This design was run with a modified .lib file in place of the original IHP SG13G2 PDK's. Gate delays, capacitances and power were changed (see the excerpt below), so these are not the results of the original IHP SG13G2. The PDK's .lef, .gds and wire RC files are unchanged.

File: src/rtl/pdm_pkg.sv
// rtl/pdm_pkg.sv - shared PDM transmitter types, full-scale constant and saturating add
// Used by pdm_tx and pdm_sdm_core; PDM_TX_ORDER2_EN is consumed in pdm_sdm_core.
package pdm_pkg;

   localparam int PCM_W_DEFAULT = 16;

   typedef enum logic [0:0] {
      ST_IDLE = 1'b0,
      ST_RUN  = 1'b1
   } pdm_state_e;

   // Modulator feedback magnitude FS = 2^(pcm_w-1), one LSB above the largest positive sample.
   function automatic longint full_scale(input int pcm_w);
      return longint'(1) <<< (pcm_w - 1);
   endfunction

   function automatic longint sat_add(input longint a, input longint b, input int w);
      longint s;
      longint hi;
      longint lo;
      s  = a + b;
      hi = (longint'(1) <<< (w - 1)) - 1;
      lo = -(longint'(1) <<< (w - 1));
      if (s > hi) return hi;
      if (s < lo) return lo;
      return s;
   endfunction

endpackage

File: src/rtl/pdm_sdm_core.sv
// rtl/pdm_sdm_core.sv - sigma-delta modulator: integrators, feedback, bit decision per step
// PDM_TX_ORDER2_EN adds the second integrator; default build is first-order.
module pdm_sdm_core
   import pdm_pkg::*;
#(
   parameter int PCM_W = PCM_W_DEFAULT,
   parameter int ACC_W = PCM_W + 4
) (
   input  logic                    clk,
   input  logic                    rst,
   input  logic                    step,
   input  logic signed [PCM_W-1:0] sample,
   input  logic                    prev_bit,
   output logic                    pdm_bit
);
   localparam longint FS_VAL = full_scale(PCM_W);

   longint fb;
   logic signed [ACC_W-1:0] i1;
   logic signed [ACC_W-1:0] i1_next;

   assign fb      = prev_bit ? FS_VAL : -FS_VAL;
   assign i1_next = ACC_W'(sat_add(longint'(i1), longint'(sample) - fb, ACC_W));

`ifdef PDM_TX_ORDER2_EN
   logic signed [ACC_W-1:0] i2;
   logic signed [ACC_W-1:0] i2_next;

   assign i2_next = ACC_W'(sat_add(longint'(i2), longint'(i1_next) - fb, ACC_W));
   assign pdm_bit = ~i2_next[ACC_W-1];

   always_ff @(posedge clk or posedge rst) begin
      if (rst) begin
         i1 <= '0;
         i2 <= '0;
      end else if (step) begin
         i1 <= i1_next;
         i2 <= i2_next;
      end
   end
`else
   assign pdm_bit = ~i1_next[ACC_W-1];

   always_ff @(posedge clk or posedge rst) begin
      if (rst) begin
         i1 <= '0;
      end else if (step) begin
         i1 <= i1_next;
      end
   end
`endif

endmodule

File: src/rtl/pdm_tx.sv
// rtl/pdm_tx.sv - PDM transmitter: micro_clk sync/edge detect, slot select, sample buffer, IDLE/RUN FSM
// PDM_TX_ORDER2_EN selects the second-order modulator inside pdm_sdm_core.
module pdm_tx
   import pdm_pkg::*;
#(
   parameter int PCM_W = PCM_W_DEFAULT,
   parameter int OSR   = 64,
   parameter int ACC_W = PCM_W + 4
) (
   input  logic                    clk,
   input  logic                    rst,
   input  logic signed [PCM_W-1:0] pcm_data,
   input  logic                    pcm_valid,
   output logic                    pcm_ready,
   input  logic                    micro_clk,
   input  logic                    sel_lr,
   output logic                    pdm_o,
   output logic                    pdm_oe,
   output logic                    underrun
);
   localparam int CNT_W = (OSR > 1) ? $clog2(OSR) : 1;
   localparam logic [CNT_W-1:0] CNT_LAST = CNT_W'(OSR - 1);

   logic mclk_s1;
   logic mclk_s2;
   logic mclk_d;
   logic active;
   logic step;
   logic boundary;
   logic accept;
   logic core_bit;
   logic hold_valid;
   logic signed [PCM_W-1:0] hold_data;
   logic signed [PCM_W-1:0] cur_data;
   logic [CNT_W-1:0] cnt;
   pdm_state_e state;

   assign active    = sel_lr ? (mclk_d & ~mclk_s2) : (mclk_s2 & ~mclk_d);
   assign step      = active && (state == ST_RUN);
   assign boundary  = step && (cnt == CNT_LAST);
   assign pcm_ready = ~hold_valid;
   assign accept    = pcm_valid & pcm_ready;

   // oe is registered so it moves on the same clk as pdm_o.
   always_ff @(posedge clk or posedge rst) begin
      if (rst) begin
         mclk_s1 <= 1'b0;
         mclk_s2 <= 1'b0;
         mclk_d  <= 1'b0;
         pdm_oe  <= 1'b0;
      end else begin
         mclk_s1 <= micro_clk;
         mclk_s2 <= mclk_s1;
         mclk_d  <= mclk_s2;
         pdm_oe  <= (mclk_s2 == ~sel_lr);
      end
   end

   // An empty holding register at a boundary takes pcm_data directly when offered that cycle.
   always_ff @(posedge clk or posedge rst) begin
      if (rst) begin
         state      <= ST_IDLE;
         hold_valid <= 1'b0;
         hold_data  <= '0;
         cur_data   <= '0;
         cnt        <= '0;
         underrun   <= 1'b0;
         pdm_o      <= 1'b0;
      end else begin
         underrun <= 1'b0;
         if (state == ST_IDLE && accept) state <= ST_RUN;
         if (step) cnt <= (cnt == CNT_LAST) ? '0 : cnt + 1'b1;
         if (boundary) begin
            if (hold_valid) begin
               cur_data   <= hold_data;
               hold_valid <= 1'b0;
            end else if (pcm_valid) begin
               cur_data <= pcm_data;
            end else begin
               underrun <= 1'b1;
            end
         end else if (accept) begin
            hold_data  <= pcm_data;
            hold_valid <= 1'b1;
         end
         if (active) pdm_o <= (state == ST_RUN) ? core_bit : ~pdm_o;
      end
   end

   pdm_sdm_core #(
      .PCM_W(PCM_W),
      .ACC_W(ACC_W)
   ) u_core (
      .clk     (clk),
      .rst     (rst),
      .step    (step),
      .sample  (cur_data),
      .prev_bit(pdm_o),
      .pdm_bit (core_bit)
   );

endmodule

File: config.mk
export PLATFORM = ihp-sg13g2
export DESIGN_NAME = pdm_tx
export DESIGN_NICKNAME = d
export VERILOG_FILES = /design/src/rtl/pdm_pkg.sv /design/src/rtl/pdm_sdm_core.sv /design/src/rtl/pdm_tx.sv
export SDC_FILE = /design/constraint.sdc
export NUM_CORES = 1
export LEC_CHECK = 0
export BUFFER_PORTS_ARGS = -buffer_cell sg13g2_buf_2
export CAP_MARGIN = 30
export CORE_MARGIN = 25
export CORE_UTILIZATION = 57
export CTS_BUF_LIST = sg13g2_buf_8
export CTS_CLUSTER_DIAMETER = 30
export DETAILED_ROUTE_END_ITERATION = 8
export LIB_FILES = /design/modified/sg13g2_stdcell_typ_1p20V_25C.lib
export PLACE_DENSITY = 0.8
export SYNTH_ARGS = -nofsm -noshare
export SYNTH_HDL_FRONTEND = slang
export SYNTH_SLANG_ARGS = --single-unit
File: constraint.sdc
create_clock -name clk -period 2.2 [get_ports clk]
set_input_delay 0.11 -clock clk [delete_from_list [all_inputs] [get_ports clk]]
set_output_delay 0.11 -clock clk [all_outputs]
set_load 0.005 [all_outputs]
File: ihp-sg13g2_excerpts/config.mk
# Some lines of ihp-sg13g2/config.mk
# A value set with ?= is a default, which the design's own settings replace.
export DONT_USE_CELLS += \
sg13g2_lgcp_1 \
sg13g2_sighold \
sg13g2_slgcp_1 \
sg13g2_dfrbp_2
export CORE_MARGIN ?= 17.5
export PLACE_DENSITY ?= 0.65
export MIN_ROUTING_LAYER    ?= Metal2
export MAX_ROUTING_LAYER    ?= Metal5
File: ihp-sg13g2_excerpts/tech.lef
# Some lines of ihp-sg13g2/lef/sg13g2_tech.lef
LAYER Metal2
  TYPE ROUTING ;
  DIRECTION VERTICAL ;
  PITCH 0.48 ;
  WIDTH 0.20 ;
END Metal2
LAYER Metal3
  TYPE ROUTING ;
  DIRECTION HORIZONTAL ;
  PITCH 0.42 ;
  WIDTH 0.20 ;
END Metal3
LAYER Metal4
  TYPE ROUTING ;
  DIRECTION VERTICAL ;
  PITCH 0.48 ;
  WIDTH 0.20 ;
END Metal4
LAYER Metal5
  TYPE ROUTING ;
  DIRECTION HORIZONTAL ;
  PITCH 0.42 ;
  WIDTH 0.20 ;
END Metal5
# Some lines of ihp-sg13g2/lef/sg13g2_stdcell.lef
SITE CoreSite
  CLASS CORE ;
  SIZE 0.48 BY 3.78 ;
END CoreSite
File: ihp-sg13g2_excerpts/setRC.tcl
# Some lines of ihp-sg13g2/setRC.tcl
# kohm/um and pF/um, for estimates until the routed wires are extracted.
set_layer_rc -layer Metal2 -resistance 2.53519E-03 -capacitance 1.69121E-04
set_layer_rc -layer Metal3 -resistance 1.54329E-03 -capacitance 1.82832E-04
set_layer_rc -layer Metal4 -resistance 6.31424E-04 -capacitance 1.66454E-04
set_layer_rc -layer Metal5 -resistance 6.84051E-04 -capacitance 8.57431E-05
set_wire_rc -signal -resistance 2.07259E-03 -capacitance 1.73072E-04
set_wire_rc -clock -resistance 2.48603E-03 -capacitance 1.44812E-04
File: ihp-sg13g2_excerpts/modified/cells.lib
/* Modified .lib (not the original IHP SG13G2 values) */
/* Excerpt of the modified library that the flow read. Cells: for some kinds of gate, the type with
   the most instances after synthesis of the first run. Some cells of the worst setup path after
   synthesis of the first run are included. Some of that path's arcs have their delay table, with
   only the index points near the path's slews and loads. Of an arc's conditions, only those that
   set its delay on the path are kept. The other tables are samples, cut to their first index
   points. Everything else is left out. */
/* /design/modified/sg13g2_stdcell_typ_1p20V_25C.lib (modified) */
library (sg13g2_stdcell_typ_1p20V_25C) {
  delay_model : table_lookup;
  capacitive_load_unit (1,pf);
  leakage_power_unit : "1pW";
  time_unit : "1ns";
  voltage_unit : "1V";
  nom_voltage : 1.2;
  power_lut_template (POWER_7x7ds1) {
    variable_1 : input_transition_time;
    variable_2 : total_output_net_capacitance;
  }
  lu_table_template (TIMING_DELAY_7x7ds1) {
    variable_1 : input_net_transition;
    variable_2 : total_output_net_capacitance;
  }
  power_lut_template (passive_POWER_7x1ds1) {
    variable_1 : input_transition_time;
  }
  cell (sg13g2_a21oi_1) {
    area : 9.072;
    cell_leakage_power : 93.8711;
    pin (Y) {
      direction : "output";
      function : "!((A1*A2)+B1)";
      timing () {
        related_pin : "B1";
        timing_sense : negative_unate;
        timing_type : combinational;
        when : "(A1 * !A2)";
        cell_fall (TIMING_DELAY_7x7ds1) {
          index_1 ("0.0186, 0.0966");
          index_2 ("0.001, 0.0234");
          values ( \
            "0.0189219, 0.0632001", \
            "0.0374412, 0.102445" \
          );
        }
      }
    }
    pin (A1) {
      direction : "input";
      capacitance : 0.00310434;
    }
    pin (A2) {
      direction : "input";
      capacitance : 0.00314097;
    }
    pin (B1) {
      direction : "input";
      capacitance : 0.00296464;
    }
  }
  cell (sg13g2_and2_1) {
    area : 9.072;
    cell_leakage_power : 210.543;
    pin (X) {
      direction : "output";
      function : "(A*B)";
      timing () {
        related_pin : "B";
        timing_sense : positive_unate;
        timing_type : combinational;
        cell_rise (TIMING_DELAY_7x7ds1) {
          index_1 ("0.174, 0.3294");
          index_2 ("0.001, 0.0234");
          values ( \
            "0.14006, 0.220807", \
            "0.174721, 0.258345" \
          );
        }
      }
    }
    pin (A) {
      direction : "input";
      capacitance : 0.0029748;
    }
    pin (B) {
      direction : "input";
      capacitance : 0.00296726;
    }
  }
  cell (sg13g2_buf_1) {
    area : 7.2576;
    cell_leakage_power : 140.103;
    pin (X) {
      direction : "output";
      function : "A";
    }
    pin (A) {
      direction : "input";
      capacitance : 0.00226339;
    }
  }
  cell (sg13g2_buf_4) {
    area : 14.5152;
    pin (X) {
      direction : "output";
      function : "A";
      timing () {
        related_pin : "A";
        timing_sense : positive_unate;
        timing_type : combinational;
        cell_rise (TIMING_DELAY_7x7ds1) {
          index_1 ("0.0186, 0.0966, 0.174");
          index_2 ("0.001, 0.0936");
          values ( \
            "0.0503125, 0.103995", \
            "0.079919, 0.134441", \
            "0.100869, 0.157147" \
          );
        }
      }
    }
    pin (A) {
      direction : "input";
      capacitance : 0.00370215;
    }
  }
  cell (sg13g2_dfrbpq_1) {
    area : 48.9888;
    cell_leakage_power : 668.776;
    pin (Q) {
      direction : "output";
      function : "IQ";
      timing () {
        related_pin : "CLK";
        timing_sense : non_unate;
        timing_type : rising_edge;
        cell_rise (TIMING_DELAY_7x7ds1) {
          index_1 ("0.0186, 0.0966, 0.174");
          index_2 ("0.001, 0.0234, 0.039");
          values ( \
            "0.165691, 0.234849, 0.280764", \
            "0.205516, 0.275284, 0.321322", \
            "0.232725, 0.302365, 0.348391" \
          );
        }
      }
    }
    pin (CLK) {
      direction : "input";
      capacitance : 0.00312974;
      internal_power () {
        rise_power (passive_POWER_7x1ds1) {
          index_1 ("0.0186, 0.0966");
          values ( \
            "0.0111573, 0.0107671" \
          );
        }
      }
    }
    pin (D) {
      direction : "input";
      capacitance : 0.00160417;
    }
    pin (RESET_B) {
      direction : "input";
      capacitance : 0.00574793;
    }
    ff (IQ,IQN) {
      clear : "RESET_B'";
      clocked_on : "CLK";
      next_state : "D";
    }
  }
  cell (sg13g2_inv_1) {
    area : 5.4432;
    cell_leakage_power : 75.6038;
    pin (Y) {
      direction : "output";
      function : "!(A)";
      timing () {
        related_pin : "A";
        timing_sense : negative_unate;
        timing_type : combinational;
        cell_rise (TIMING_DELAY_7x7ds1) {
          index_1 ("0.0186, 0.0966");
          index_2 ("0.001, 0.0234");
          values ( \
            "0.0158348, 0.0653706", \
            "0.0306717, 0.0980818" \
          );
        }
      }
    }
    pin (A) {
      direction : "input";
      capacitance : 0.00387106;
    }
  }
  cell (sg13g2_mux2_1) {
    area : 18.144;
    cell_leakage_power : 298.07;
    pin (X) {
      direction : "output";
      function : "(!S*A0)+(S*A1)";
      timing () {
        related_pin : "A0";
        timing_sense : positive_unate;
        timing_type : combinational;
        cell_rise (TIMING_DELAY_7x7ds1) {
          index_1 ("0.0186, 0.0966");
          index_2 ("0.001, 0.0234, 0.039");
          values ( \
            "0.0645429, 0.122237, 0.158501", \
            "0.0935559, 0.151521, 0.187865" \
          );
        }
      }
      internal_power () {
        related_pin : "S";
        rise_power (POWER_7x7ds1) {
          index_1 ("0.0186, 0.0966, 0.174");
          index_2 ("0.001, 0.0234");
          values ( \
            "0.00680758, 0.00709303", \
            "0.00673907, 0.00701005", \
            "0.00671567, 0.00693355" \
          );
        }
      }
    }
    pin (A0) {
      direction : "input";
      capacitance : 0.00417083;
    }
    pin (A1) {
      direction : "input";
      capacitance : 0.00432692;
    }
    pin (S) {
      direction : "input";
      capacitance : 0.00757546;
    }
  }
  cell (sg13g2_nand2_1) {
    area : 7.2576;
    cell_leakage_power : 105.619;
    pin (Y) {
      direction : "output";
      function : "!(A*B)";
      timing () {
        related_pin : "A";
        timing_sense : negative_unate;
        timing_type : combinational;
        cell_rise (TIMING_DELAY_7x7ds1) {
          index_1 ("0.0186, 0.0966, 0.174");
          index_2 ("0.001, 0.0234, 0.039");
          values ( \
            "0.0188559, 0.072094, 0.10798", \
            "0.0362756, 0.107496, 0.144662", \
            "0.0449688, 0.135546, 0.17715" \
          );
        }
      }
    }
    pin (A) {
      direction : "input";
      capacitance : 0.00427118;
    }
    pin (B) {
      direction : "input";
      capacitance : 0.00440762;
    }
  }
  cell (sg13g2_nor2_1) {
    area : 7.2576;
    cell_leakage_power : 141.799;
    pin (Y) {
      direction : "output";
      function : "!(A+B)";
    }
    pin (A) {
      direction : "input";
      capacitance : 0.00459143;
    }
    pin (B) {
      direction : "input";
      capacitance : 0.00440778;
    }
  }
  cell (sg13g2_nor4_2) {
    area : 21.7728;
    pin (Y) {
      direction : "output";
      function : "!(A+B+C+D)";
      timing () {
        related_pin : "C";
        timing_sense : negative_unate;
        timing_type : combinational;
        cell_rise (TIMING_DELAY_7x7ds1) {
          index_1 ("0.0966, 0.174");
          index_2 ("0.001, 0.0468");
          values ( \
            "0.0886771, 0.302324", \
            "0.100932, 0.321026" \
          );
        }
      }
    }
    pin (A) {
      direction : "input";
      capacitance : 0.00869591;
    }
    pin (B) {
      direction : "input";
      capacitance : 0.00863291;
    }
    pin (C) {
      direction : "input";
      capacitance : 0.00856481;
    }
    pin (D) {
      direction : "input";
      capacitance : 0.00835629;
    }
  }
  cell (sg13g2_o21ai_1) {
    area : 9.072;
    cell_leakage_power : 165.898;
    pin (Y) {
      direction : "output";
      function : "!((A1+A2)*B1)";
      timing () {
        related_pin : "A1";
        timing_sense : negative_unate;
        timing_type : combinational;
        cell_rise (TIMING_DELAY_7x7ds1) {
          index_1 ("0.0186, 0.0966");
          index_2 ("0.001, 0.0234");
          values ( \
            "0.0875624, 0.292951", \
            "0.124906, 0.335402" \
          );
        }
      }
      internal_power () {
        related_pin : "B1";
        rise_power (POWER_7x7ds1) {
          index_1 ("0.0186, 0.0966");
          index_2 ("0.001, 0.0234");
          values ( \
            "0.00189875, 0.00247455", \
            "0.0017268, 0.00220992" \
          );
        }
      }
    }
    pin (A1) {
      direction : "input";
      capacitance : 0.00387728;
    }
    pin (A2) {
      direction : "input";
      capacitance : 0.00384169;
    }
    pin (B1) {
      direction : "input";
      capacitance : 0.00369107;
    }
  }
  cell (sg13g2_or3_1) {
    area : 12.7008;
    cell_leakage_power : 99.9769;
    pin (X) {
      direction : "output";
      function : "(A+B+C)";
      timing () {
        related_pin : "A";
        timing_sense : positive_unate;
        timing_type : combinational;
        cell_rise (TIMING_DELAY_7x7ds1) {
          index_1 ("0.0186, 0.0966, 0.174");
          index_2 ("0.001, 0.0234");
          values ( \
            "0.0561641, 0.115011", \
            "0.0917345, 0.150925", \
            "0.115918, 0.176058" \
          );
        }
      }
    }
    pin (A) {
      direction : "input";
      capacitance : 0.00394323;
    }
    pin (B) {
      direction : "input";
      capacitance : 0.003842;
    }
    pin (C) {
      direction : "input";
      capacitance : 0.00365268;
    }
  }
  cell (sg13g2_xnor2_1) {
    area : 14.5152;
    cell_leakage_power : 294.098;
    pin (Y) {
      direction : "output";
      function : "!(A^B)";
      timing () {
        related_pin : "A";
        timing_sense : non_unate;
        timing_type : combinational;
        cell_rise (TIMING_DELAY_7x7ds1) {
          index_1 ("0.0186, 0.0966, 0.174");
          index_2 ("0.001, 0.0234");
          values ( \
            "0.0478686, 0.164045", \
            "0.0721053, 0.192353", \
            "0.0871615, 0.216803" \
          );
        }
      }
    }
    pin (A) {
      direction : "input";
      capacitance : 0.00736454;
    }
    pin (B) {
      direction : "input";
      capacitance : 0.00666569;
    }
  }
}
# results with the modified .lib
======== Cells and area after synthesis of the first run, for the excerpt's cell types ========
instances and area
  cell              count  total area (sq um)
  dfrbpq_1          66     3233.3
  o21ai_1           55     499.0
  a21oi_1           44     399.2
  nand2_1           44     319.3
  nor2_1            37     268.5
  xnor2_1           32     464.5
  mux2_1            31     562.5
  buf_1             31     225.0
  inv_1             27     147.0
  and2_1            19     172.4
  or3_1             6      76.2
  buf_4             2      29.0
  nor4_2            1      21.8
  other types (20)  134    1474.8
  all cells         529    7892.3

======== Slew, load and delay along the worst setup path after synthesis of the first run ========
OpenSTA, ideal clock, no wires.
launch
  path type ............................... reg-to-reg
  launch clock arrival .................... 0.0000 ns
arc by arc
  cell      arc       transitions   input slew (ns)  load (pF)  cell delay (ns)
  dfrbpq_1  CLK -> Q  rise -> rise  0.0000           0.0199     0.2145
  a22oi_1   A2 -> Y   rise -> fall  0.0952           0.0079     0.0931
  o21ai_1   A2 -> Y   fall -> rise  0.0676           0.0166     0.2486
  a21o_2    A1 -> X   rise -> rise  0.2611           0.0075     0.1574
  a221oi_1  A2 -> Y   rise -> fall  0.0354           0.0038     0.0636
  o21ai_1   A1 -> Y   fall -> rise  0.0777           0.0119     0.2178
  o21ai_1   A1 -> Y   rise -> fall  0.2032           0.0104     0.1900
  a221oi_1  A1 -> Y   fall -> rise  0.1301           0.0140     0.2231
  a221oi_1  A2 -> Y   rise -> fall  0.2077           0.0154     0.1665
  nor4_2    C -> Y    fall -> rise  0.1291           0.0226     0.1958
  and2_1    B -> X    rise -> rise  0.1949           0.0039     0.1551
  buf_4     A -> X    rise -> rise  0.0389           0.0325     0.0764
  a21oi_1   B1 -> Y   rise -> fall  0.0353           0.0036     0.0285
  o21ai_1   B1 -> Y   fall -> rise  0.0466           0.0016     0.0485
at the end point
  arrival time ............................ 2.0788 ns
  required time ........................... 2.0572 ns
  slack ................................... -0.0216 ns

# results with the modified .lib
==> results.json, run 1 <==
{
  "arrival_ps": 2130,
  "crit_path_end": "u_core.i1[18]$_DFFE_PP0P_",
  "firstDrtPassIters": 6,
  "syn_inst": 529,
  "reg2reg_depth": 17,
  "finClkSkew_ps": 2.83,
  "wire_per_inst_um": 24.5,
  "num_antenna_cells": 0,
  "area_growth_syn_to_layout_pct": 12.6,
  "clk_latency_ps": 150,
  "fin_nets": 629,
  "worstReg2RegEnd": "u_core.i1[18]$_DFFE_PP0P_",
  "via_per_inst": 6.62,
  "p_leak_nw": 377,
  "setup_viol": 0,
  "core_area_mm2": 0.0133,
  "die-area_mm2": 0.0281,
  "fin_util": 0.669,
  "taps": 0,
  "synth-seq-area-share": 0.410,
  "path_cells": "a22oi_1, o21ai_1, buf_1, buf_1, a21oi_2, a221oi_1, o21ai_1, buf_2, nand4_1, o21ai_1, nand3_1, buf_2, a221oi_1, a221oi_1, buf_4, mux2_1, nand4_1",
  "fin_crit_sh": 0.962,
  "worstPathRequired_ps": 2220,
  "cts-root-buf": "buf_8",
  "r2r_slack_ps": 80,
  "drt-metal2-wl_mm": 7.52,
  "start_util": 0.594,
  "wl_mm": 15.2,
  "die_y_um": 168,
  "metal4WireLength_mm": 1.07,
  "hold_ws_ps": 32.3,
  "port_buffers": 24,
  "ant_nets": 0,
  "fin_cells": 620,
  "hold_buffers": 0,
  "cp_num_buf_inv": 5,
  "drv_fanout": 1,
  "grt_pass1_vias": 3944,
  "grt_max_degree": 17,
  "fp.dieW_um": 168,
  "ys_types": 33,
  "maxCapViolations": 0,
  "powerDensity_mw_per_mm2": 534,
  "io_pins": 25,
  "crit_type": "register to register",
  "slew_violations": 0,
  "std_cell_rows": 30,
  "wl_metal3_mm": 6.59,
  "place.gp.congestion": 0.475,
  "place_area_mm2": 0.00818,
  "vdd_drop_max_mv": 9.70,
  "end_kind": "register",
  "relSlewSlack": 0.767,
  "setup_tns_ps": 0,
  "gr-total-overflow": 0,
  "place_inst": 569,
  "slowest_delay_ps": 210,
  "cp_max_fo": 4,
  "clk_pin_slew_ps": 20,
  "cts_tree": "built",
  "cp_num_cells": 17,
  "crit_path_start_kind": "register",
  "syn_area_mm2": 0.00789,
  "path_delay_family": "compound AO/OA/AOI/OAI gates",
  "grt_first_pass_wirelength_mm": 24.3,
  "synth_seq_cells": 66,
  "worst_pin_slew_ps": 585,
  "syn_area_per_cell_um2": 14.9,
  "synth_nets": 550,
  "track_usage": 0.0739,
  "fill_cells": 625,
  "min_path_type": "primary input to register",
  "fmax_mhz": 473,
  "yosysWarnings": 1,
  "r2r-start": "u_core.i1[0]$_DFFE_PP0P_",
  "antenna_found_initial": 0,
  "num_vias": 4107,
  "hold_viol": 0,
  "drive_above_1_share": 0.116,
  "pre_cts_ws_ps": -126,
  "clock_path_buffers": 2,
  "clock_sinks": 66,
  "finalPower_mw": 4.75,
  "dpl.hpwl_mm": 11.5,
  "slowest_stage": "dfrbpq_1",
  "fin_area_mm2": 0.00889,
  "setup_ws_ps": 83.8,
  "drt_iter0_markers": 336,
  "status": "complete, but fails checks",
  "startpoint": "u_core.i1[0]$_DFFE_PP0P_",
  "violations": "fanout limit",
  "period_needed_ps": 2120,
  "drc_errors": 0,
  "cts_buffers": 17,
  "cts_htree_levels": 4
}
## area by class of cell
class	count	area, um^2	share of cell area
Clock inverter	14	76.2	0.00857
Sequential cell	66	3240	0.364
Clock buffer	17	401	0.0451
Timing Repair Buffer	100	809	0.0910
Inverter	27	147	0.0165
Multi-Input combinational cell	396	4220	0.475
## cells by family after synthesis
group	share of synthesized area
AO/OA/AOI/OAI	0.164
XOR/XNOR	0.0772
buffers and inverters	0.0625
flip-flops	0.410
multiplexers	0.0713
AND/OR/NAND/NOR	0.215
## placed cells by master, fill, tap and decap left out, drive strengths merged
cell    Yosys  routed
buf        40     117
or2         6       6
xor2       10      10
inv        27      41
o21ai      55      55
or3         7       7
nand2b     11      11
a22oi       9       9
a21oi      45      45
dfrbpq     66      66
nand2      45      45
and3        3       3
a21o       11      11
xnor2      32      32
and2       19      19
nor4        7       7
nand3      19      19
nor3       21      21
nor2       38      38
a221oi     10      10
mux2       31      31
nand4       3       3
nand3b      6       6
nor2b       8       8
## layer usage
| metal | up-vias | share of wire | GRT usage |
|---|---|---|---|
| Metal4 | 6 | 0.070 | 0.00317 |
| Metal5 | - | 0.0014 | 0 |
| Metal2 | 1857 | 0.49 | 0.186 |
| Metal3 | 206 | 0.43 | 0.115 |
| Metal1 | 2038 | - | - |
## worst min-delay path by stage
| stage | start | to | slack [ps] | cells after the start |
|---|---|---|---|---|
| 2_1_floorplan | micro_clk | mclk_s1$_DFF_PP0_ | 140 | 0 |
| 3_3_place_gp | micro_clk | mclk_s1$_DFF_PP0_ | 190 | 1 |
| 3_5_place_dp | micro_clk | mclk_s1$_DFF_PP0_ | 190 | 1 |
| 4_1_cts | micro_clk | mclk_s1$_DFF_PP0_ | 20 | 1 |
| 5_1_grt | micro_clk | mclk_s1$_DFF_PP0_ | 10 | 1 |
| 6_report | micro_clk | mclk_s1$_DFF_PP0_ | 30 | 1 |
## sequential cells by signal, summed over array words and instances (netlist names)
| register | cells |
|---|---|
| cnt | 6 |
| cur_data | 16 |
| hold_data | 16 |
| hold_valid | 1 |
| mclk_d | 1 |
| mclk_s1 | 1 |
| mclk_s2 | 1 |
| pdm_o | 1 |
| pdm_oe | 1 |
| state | 1 |
| u_core.i1 | 20 |
| underrun | 1 |
## power breakdown
part           internal [mW]  switching [mW]
clock network          0.483           0.375
logic                  0.710            1.06
registers               1.94           0.188
## Yosys cell counts, drive strengths merged
library cell / count / area [um^2]
nand2b: 11 / 99.8
a21oi: 45 / 414
nand3: 19 / 172
and3: 3 / 38.1
nand2: 45 / 330
or2: 6 / 54.4
nor2b: 8 / 72.6
xor2: 10 / 145
nand3b: 6 / 76.2
nand4: 3 / 32.7
a22oi: 9 / 97.6
mux2: 31 / 562
dfrbpq: 66 / 3230
and2: 19 / 172
or3: 7 / 90.7
a221oi: 10 / 145
nor2: 38 / 279
nor4: 7 / 87.1
xnor2: 32 / 464
nor3: 21 / 191
a21o: 11 / 142
inv: 27 / 147
buf: 40 / 347
o21ai: 55 / 499
## worst register-to-register path: stages, from the launching register on
cell	delay [ps]
dfrbpq_1	210
a22oi_1	110
o21ai_1	110
buf_1	60
buf_1	80
a21oi_2	140
a221oi_1	120
o21ai_1	90
buf_2	90
nand4_1	90
o21ai_1	180
nand3_1	100
buf_2	70
a221oi_1	140
a221oi_1	110
buf_4	80
mux2_1	120
nand4_1	80
## what timing repair did
| item | 4_1_cts | 5_1_grt |
|---|---|---|
| pin swaps | 2 | 16 |
| endpoints found under the setup margin | 2 | 21 |
| gates resized for setup | 1 | 13 |
| setup buffers | 4 | 16 |
(Power assumes the default switching activity.)
==> inputs of run 2 (changes only) <==
--- a/config.mk
+++ b/config.mk
@@ -14,6 +14,7 @@
 export DETAILED_ROUTE_END_ITERATION = 8
 export LIB_FILES = /design/modified/sg13g2_stdcell_typ_1p20V_25C.lib
 export PLACE_DENSITY = 0.8
+export SETUP_SLACK_MARGIN = 0.2
 export SYNTH_ARGS = -nofsm -noshare
 export SYNTH_HDL_FRONTEND = slang
 export SYNTH_SLANG_ARGS = --single-unit
# results with the modified .lib
==> results.json, run 2 (synthesized netlist as in run 1, its figures left out) <==
{
  "fin_crit_sh": 0.958,
  "cpMostUsedCell": "a221oi_1",
  "ant_nets": 0,
  "std_cell_rows": 30,
  "largest_reg_flops": 20,
  "p_leak_nw": 371,
  "powerDensity_mw_per_mm2": 528,
  "wire_per_inst_um": 24.1,
  "relSlewSlack": 0.799,
  "regMostFlops": "u_core.i1",
  "worst_pin_slew_ps": 505,
  "vdd_drop_max_mv": 9.22,
  "firstDrtPassIters": 5,
  "io_pins": 25,
  "cts_tree": "built",
  "hold_buffers": 0,
  "drive_above_1_share": 0.129,
  "crit_type": "register to register",
  "gr-total-overflow": 0,
  "port_buffers": 24,
  "num_vias": 4118,
  "dpl.hpwl_mm": 11.2,
  "slew_violations": 0,
  "die-area_mm2": 0.0281,
  "path_delay_family": "compound AO/OA/AOI/OAI gates",
  "fin_nets": 644,
  "drv_fanout": 1,
  "layout_commonest_cell": "buf_1",
  "grt_pass1_vias": 4016,
  "clk_pin_slew_ps": 20,
  "fmax_mhz": 474,
  "crit_path_start_kind": "register",
  "setup_ws_ps": 91.7,
  "cts-root-buf": "buf_8",
  "path_cells": "a22oi_1, o21ai_1, a21o_2, a221oi_1, o21ai_1, o21ai_1, buf_2, a221oi_1, buf_2, a221oi_1, buf_2, buf_1, nand2b_1, a221oi_1, a21oi_2, buf_1, mux2_1",
  "min_path_type": "primary input to register",
  "place.gp.congestion": 0.466,
  "die_y_um": 168,
  "cp_max_fo": 4,
  "slowest_delay_ps": 230,
  "drc_errors": 0,
  "slowest_stage": "dfrbpq_1",
  "r2r_slack_ps": 90,
  "antenna_found_initial": 0,
  "hold_ws_ps": 30.7,
  "end_kind": "register",
  "finClkSkew_ps": 4.51,
  "clock_sinks": 66,
  "wl_mm": 15.3,
  "arrival_ps": 2130,
  "hold_viol": 0,
  "period_needed_ps": 2110,
  "cts_buffers": 17,
  "track_usage": 0.0738,
  "clk_latency_ps": 150,
  "cp_num_buf_inv": 5,
  "setup_viol": 0,
  "fp.dieW_um": 168,
  "start_util": 0.594,
  "grt_first_pass_wirelength_mm": 24.5,
  "taps": 0,
  "setup_tns_ps": 0,
  "worstPathRequired_ps": 2230,
  "violations": "fanout limit",
  "grt_max_degree": 17,
  "clock_path_buffers": 2,
  "pre_cts_ws_ps": -6.00,
  "maxCapViolations": 0,
  "core_area_mm2": 0.0133,
  "via_per_inst": 6.49,
  "rsz0062_at_grt": "true",
  "area_growth_syn_to_layout_pct": 15.1,
  "cts_htree_levels": 4,
  "reg.largest.list": "u_core.i1: 20 flops, cur_data: 16 flops, hold_data: 16 flops",
  "num_antenna_cells": 0,
  "drt_iter0_markers": 382,
  "layout_common_cells": "buf_1 (75), dfrbpq_1 (59), o21ai_1 (55)",
  "status": "complete, but fails checks"
}
run 2: path summary, 6_finish.rpt:
path	start	to	depth (start not counted)
worst max-delay path	u_core.i1[0]$_DFFE_PP0P_	u_core.i1[19]$_DFFE_PP0P_	17
worst min register to register	mclk_s1$_DFF_PP0_	mclk_s2$_DFF_PP0_	0
min in group asynchronous	rst	hold_valid$_DFFE_PP0P_	2
worst min-delay path	micro_clk	mclk_s1$_DFF_PP0_	1
worst max register to register	u_core.i1[0]$_DFFE_PP0P_	u_core.i1[19]$_DFFE_PP0P_	17
max in group asynchronous	rst	u_core.i1[16]$_DFFE_PP0P_	5
run 2: timing repair:
item,4_1_cts,5_1_grt
pin swaps,14,18
resized for setup,8,17
endpoints found under the setup margin,21,37
setup buffers,12,23
run 2: worst reg2reg max path, stage delays in order, from the launching register on:
cell and delay (ps):
dfrbpq_1 230, a22oi_1 90, o21ai_1 160, a21o_2 130, a221oi_1 90, o21ai_1 220, o21ai_1 140, buf_2 80
a221oi_1 120, buf_2 80, a221oi_1 70, buf_2 80, buf_1 50, nand2b_1 60, a221oi_1 160, a21oi_2 50
buf_1 60, mux2_1 90
run 2: final cells by class:
class                      count  area (um^2)
timing repair buffer         115          985
clock inverter                14         76.2
sequential                    66         3250
multi-input combinational    396         4230
inverter                      27          147
clock buffer                  17          401
fill                         614         4200
run 2: metal layers:
| metal | track usage | vias to the layer above | wire, um |
|---|---|---|---|
| Metal1 | - | 2067 | - |
| Metal2 | 0.194 | 1872 | 7840 |
| Metal3 | 0.109 | 177 | 6400 |
| Metal4 | 0.00174 | 2 | 1060 |
| Metal5 | 0 | - | 13 |
run 2: through the flow:
step | power, mW | instances | cell area, um^2 | utilization
after global routing | 5.05 | 635 | 9080 | 0.684
after detailed placement | 3.72 | 569 | 8210 | 0.618
final | 4.79 | 635 | 9080 | 0.684
after global placement | 3.65 | 569 | 8210 | 0.618
after floorplan | 3.41 | 529 | 7910 | -
after CTS | 4.66 | 612 | 8810 | 0.663
run 2: power by group:
part | internal (mW) | total (mW) | switching (mW)
Clock | 0.484 | 0.873 | 0.389
Combinational | 0.741 | 1.80 | 1.06
Sequential | 1.94 | 2.12 | 0.177
==> inputs of run 3 (changes only) <==
--- a/config.mk
+++ b/config.mk
@@ -13,7 +13,7 @@
 export CTS_CLUSTER_DIAMETER = 30
 export DETAILED_ROUTE_END_ITERATION = 8
 export LIB_FILES = /design/modified/sg13g2_stdcell_typ_1p20V_25C.lib
-export PLACE_DENSITY = 0.8
+export PLACE_DENSITY = 0.85
 export SETUP_SLACK_MARGIN = 0.2
 export SYNTH_ARGS = -nofsm -noshare
 export SYNTH_HDL_FRONTEND = slang
# results with the modified .lib
==> results.json, run 3 (synthesized netlist as in run 1, its figures left out) <==
{
  "area_growth_syn_to_layout_pct": 17.7,
  "vdd_drop_max_mv": 14.3,
  "multi_input_area_mm2": 0.00429,
  "cts_htree_levels": 4,
  "fin_nets": 654,
  "layout_commonest_cell": "buf_1",
  "drc_errors": 0,
  "path_cells": "a22oi_1, o21ai_1, buf_2, a21o_2, a221oi_1, o21ai_1, o21ai_1, buf_2, a221oi_1, buf_2, a221oi_1, buf_2, nor4_2, buf_2, buf_8, o21ai_1, o21ai_1",
  "fin_cells": 645,
  "end_kind": "register",
  "largest_reg_flops": 20,
  "num_antenna_cells": 0,
  "path_delay_family": "compound AO/OA/AOI/OAI gates",
  "whs_endpoint": "mclk_s1$_DFF_PP0_",
  "layout_common_cells": "buf_1 (69), o21ai_1 (55), dfrbpq_1 (53)",
  "fill_cells": 600,
  "status": "complete, but fails checks",
  "setup_ws_ps": 90.4,
  "worstHoldStart": "micro_clk",
  "worst_pin_slew_ps": 559,
  "track_usage": 0.0755,
  "reg.largest.list": "u_core.i1: 20 flops, cur_data: 16 flops, hold_data: 16 flops",
  "period_needed_ps": 2110,
  "clk_pin_slew_ps": 20,
  "reg2reg_depth": 17,
  "port_buffers": 24,
  "worstReg2RegEnd": "u_core.i1[15]$_DFFE_PP0P_",
  "crit_type": "register to register",
  "num_vias": 4342,
  "rsz0062_at_grt": "true",
  "wire_per_inst_um": 25.3,
  "cts-root-buf": "buf_8",
  "place_inst": 569,
  "fin_area_mm2": 0.00929,
  "antenna_found_initial": 0,
  "taps": 0,
  "seq_area_mm2": 0.00326,
  "die_y_um": 168,
  "r2r_slack_ps": 90,
  "drive_above_1_share": 0.177,
  "fin_crit_sh": 0.959,
  "place_area_mm2": 0.00822,
  "firstDrtPassIters": 5,
  "powerDensity_mw_per_mm2": 529,
  "cts_tree": "built",
  "clock_path_buffers": 2,
  "fmax_mhz": 474,
  "wl_mm": 16.3,
  "drt_iter0_markers": 379,
  "relSlewSlack": 0.777,
  "slowest_stage": "dfrbpq_2",
  "r2r-start": "u_core.i1[1]$_DFFE_PP0P_",
  "regMostFlops": "u_core.i1",
  "p_leak_nw": 365,
  "worstPathRequired_ps": 2210,
  "start_util": 0.594,
  "arrival_ps": 2120,
  "std_cell_rows": 30,
  "gr-total-overflow": 0,
  "finClkSkew_ps": 6.23,
  "setup_viol": 0,
  "hold_ws_ps": 33.9,
  "grt_max_degree": 17,
  "drv_fanout": 1,
  "cp_num_buf_inv": 6,
  "fin_util": 0.699,
  "pre_cts_ws_ps": -53.5,
  "slowest_delay_ps": 210,
  "core_area_mm2": 0.0133,
  "die-area_mm2": 0.0281,
  "clock_sinks": 66,
  "finalPower_mw": 4.92,
  "cts_buffers": 17,
  "grt_pass1_vias": 3947,
  "hold_viol": 0,
  "fp.dieW_um": 168,
  "hold_buffers": 0,
  "dpl.hpwl_mm": 11.4,
  "ant_nets": 0,
  "crit_path_start_kind": "register",
  "via_per_inst": 6.73,
  "violations": "fanout limit",
  "io_pins": 25,
  "hold_depth": 1,
  "cp_max_fo": 4,
  "grt_first_pass_wirelength_mm": 25.1,
  "clk_latency_ps": 150,
  "maxCapViolations": 0,
  "setup_tns_ps": 0,
  "place.gp.congestion": 0.490,
  "min_path_type": "primary input to register",
  "slew_violations": 0
}
==> run 3: cell count changes in the layout (fill, tap and decap cells not counted), sizes merged <==
cell,previous run,this run
buf,132,142
==> run 3: final cells by class <==
class	count	share of cell area
Sequential cell	66	0.351
Clock inverter	14	0.00820
Timing Repair Buffer	125	0.120
Multi-Input combinational cell	396	0.462
Inverter	27	0.0158
Clock buffer	17	0.0432
==> run 3: worst max path at each step <==
stage                     cells after the start  slack (ps)                         to                      from
after floorplan                              13          30  u_core.i1[12]$_DFFE_PP0P_   cur_data[1]$_DFFE_PP0P_
after global placement                       13          40  u_core.i1[18]$_DFFE_PP0P_   cur_data[1]$_DFFE_PP0P_
after detailed placement                     13         -50  u_core.i1[18]$_DFFE_PP0P_   cur_data[1]$_DFFE_PP0P_
after CTS                                    17         200   u_core.i1[6]$_DFFE_PP0P_  u_core.i1[5]$_DFFE_PP0P_
after global routing                         17         -40  u_core.i1[15]$_DFFE_PP0P_  u_core.i1[1]$_DFFE_PP0P_
final                                        17          90  u_core.i1[15]$_DFFE_PP0P_  u_core.i1[1]$_DFFE_PP0P_
==> run 3: metal layers <==
layer	wire, um	GRT usage	vias to the layer above
Metal4	1480	0.00317	4
Metal2	8210	0.196	1978
Metal5	13	0	-
Metal1	-	-	2094
Metal3	6630	0.113	266
==> run 3: power breakdown <==
group	switching, mW	total [mW]	internal [mW]
Sequential	0.208	2.16	1.95
Clock	0.408	0.892	0.484
Combinational	1.10	1.87	0.771
Total	1.71	4.92	3.21
==> run 3: what timing repair did <==
action	in CTS	in global routing
setup buffers	16	29
pin swaps	13	39
resized for setup	10	42
endpoints found under the setup margin	21	49
hold endpoints to repair	0	0
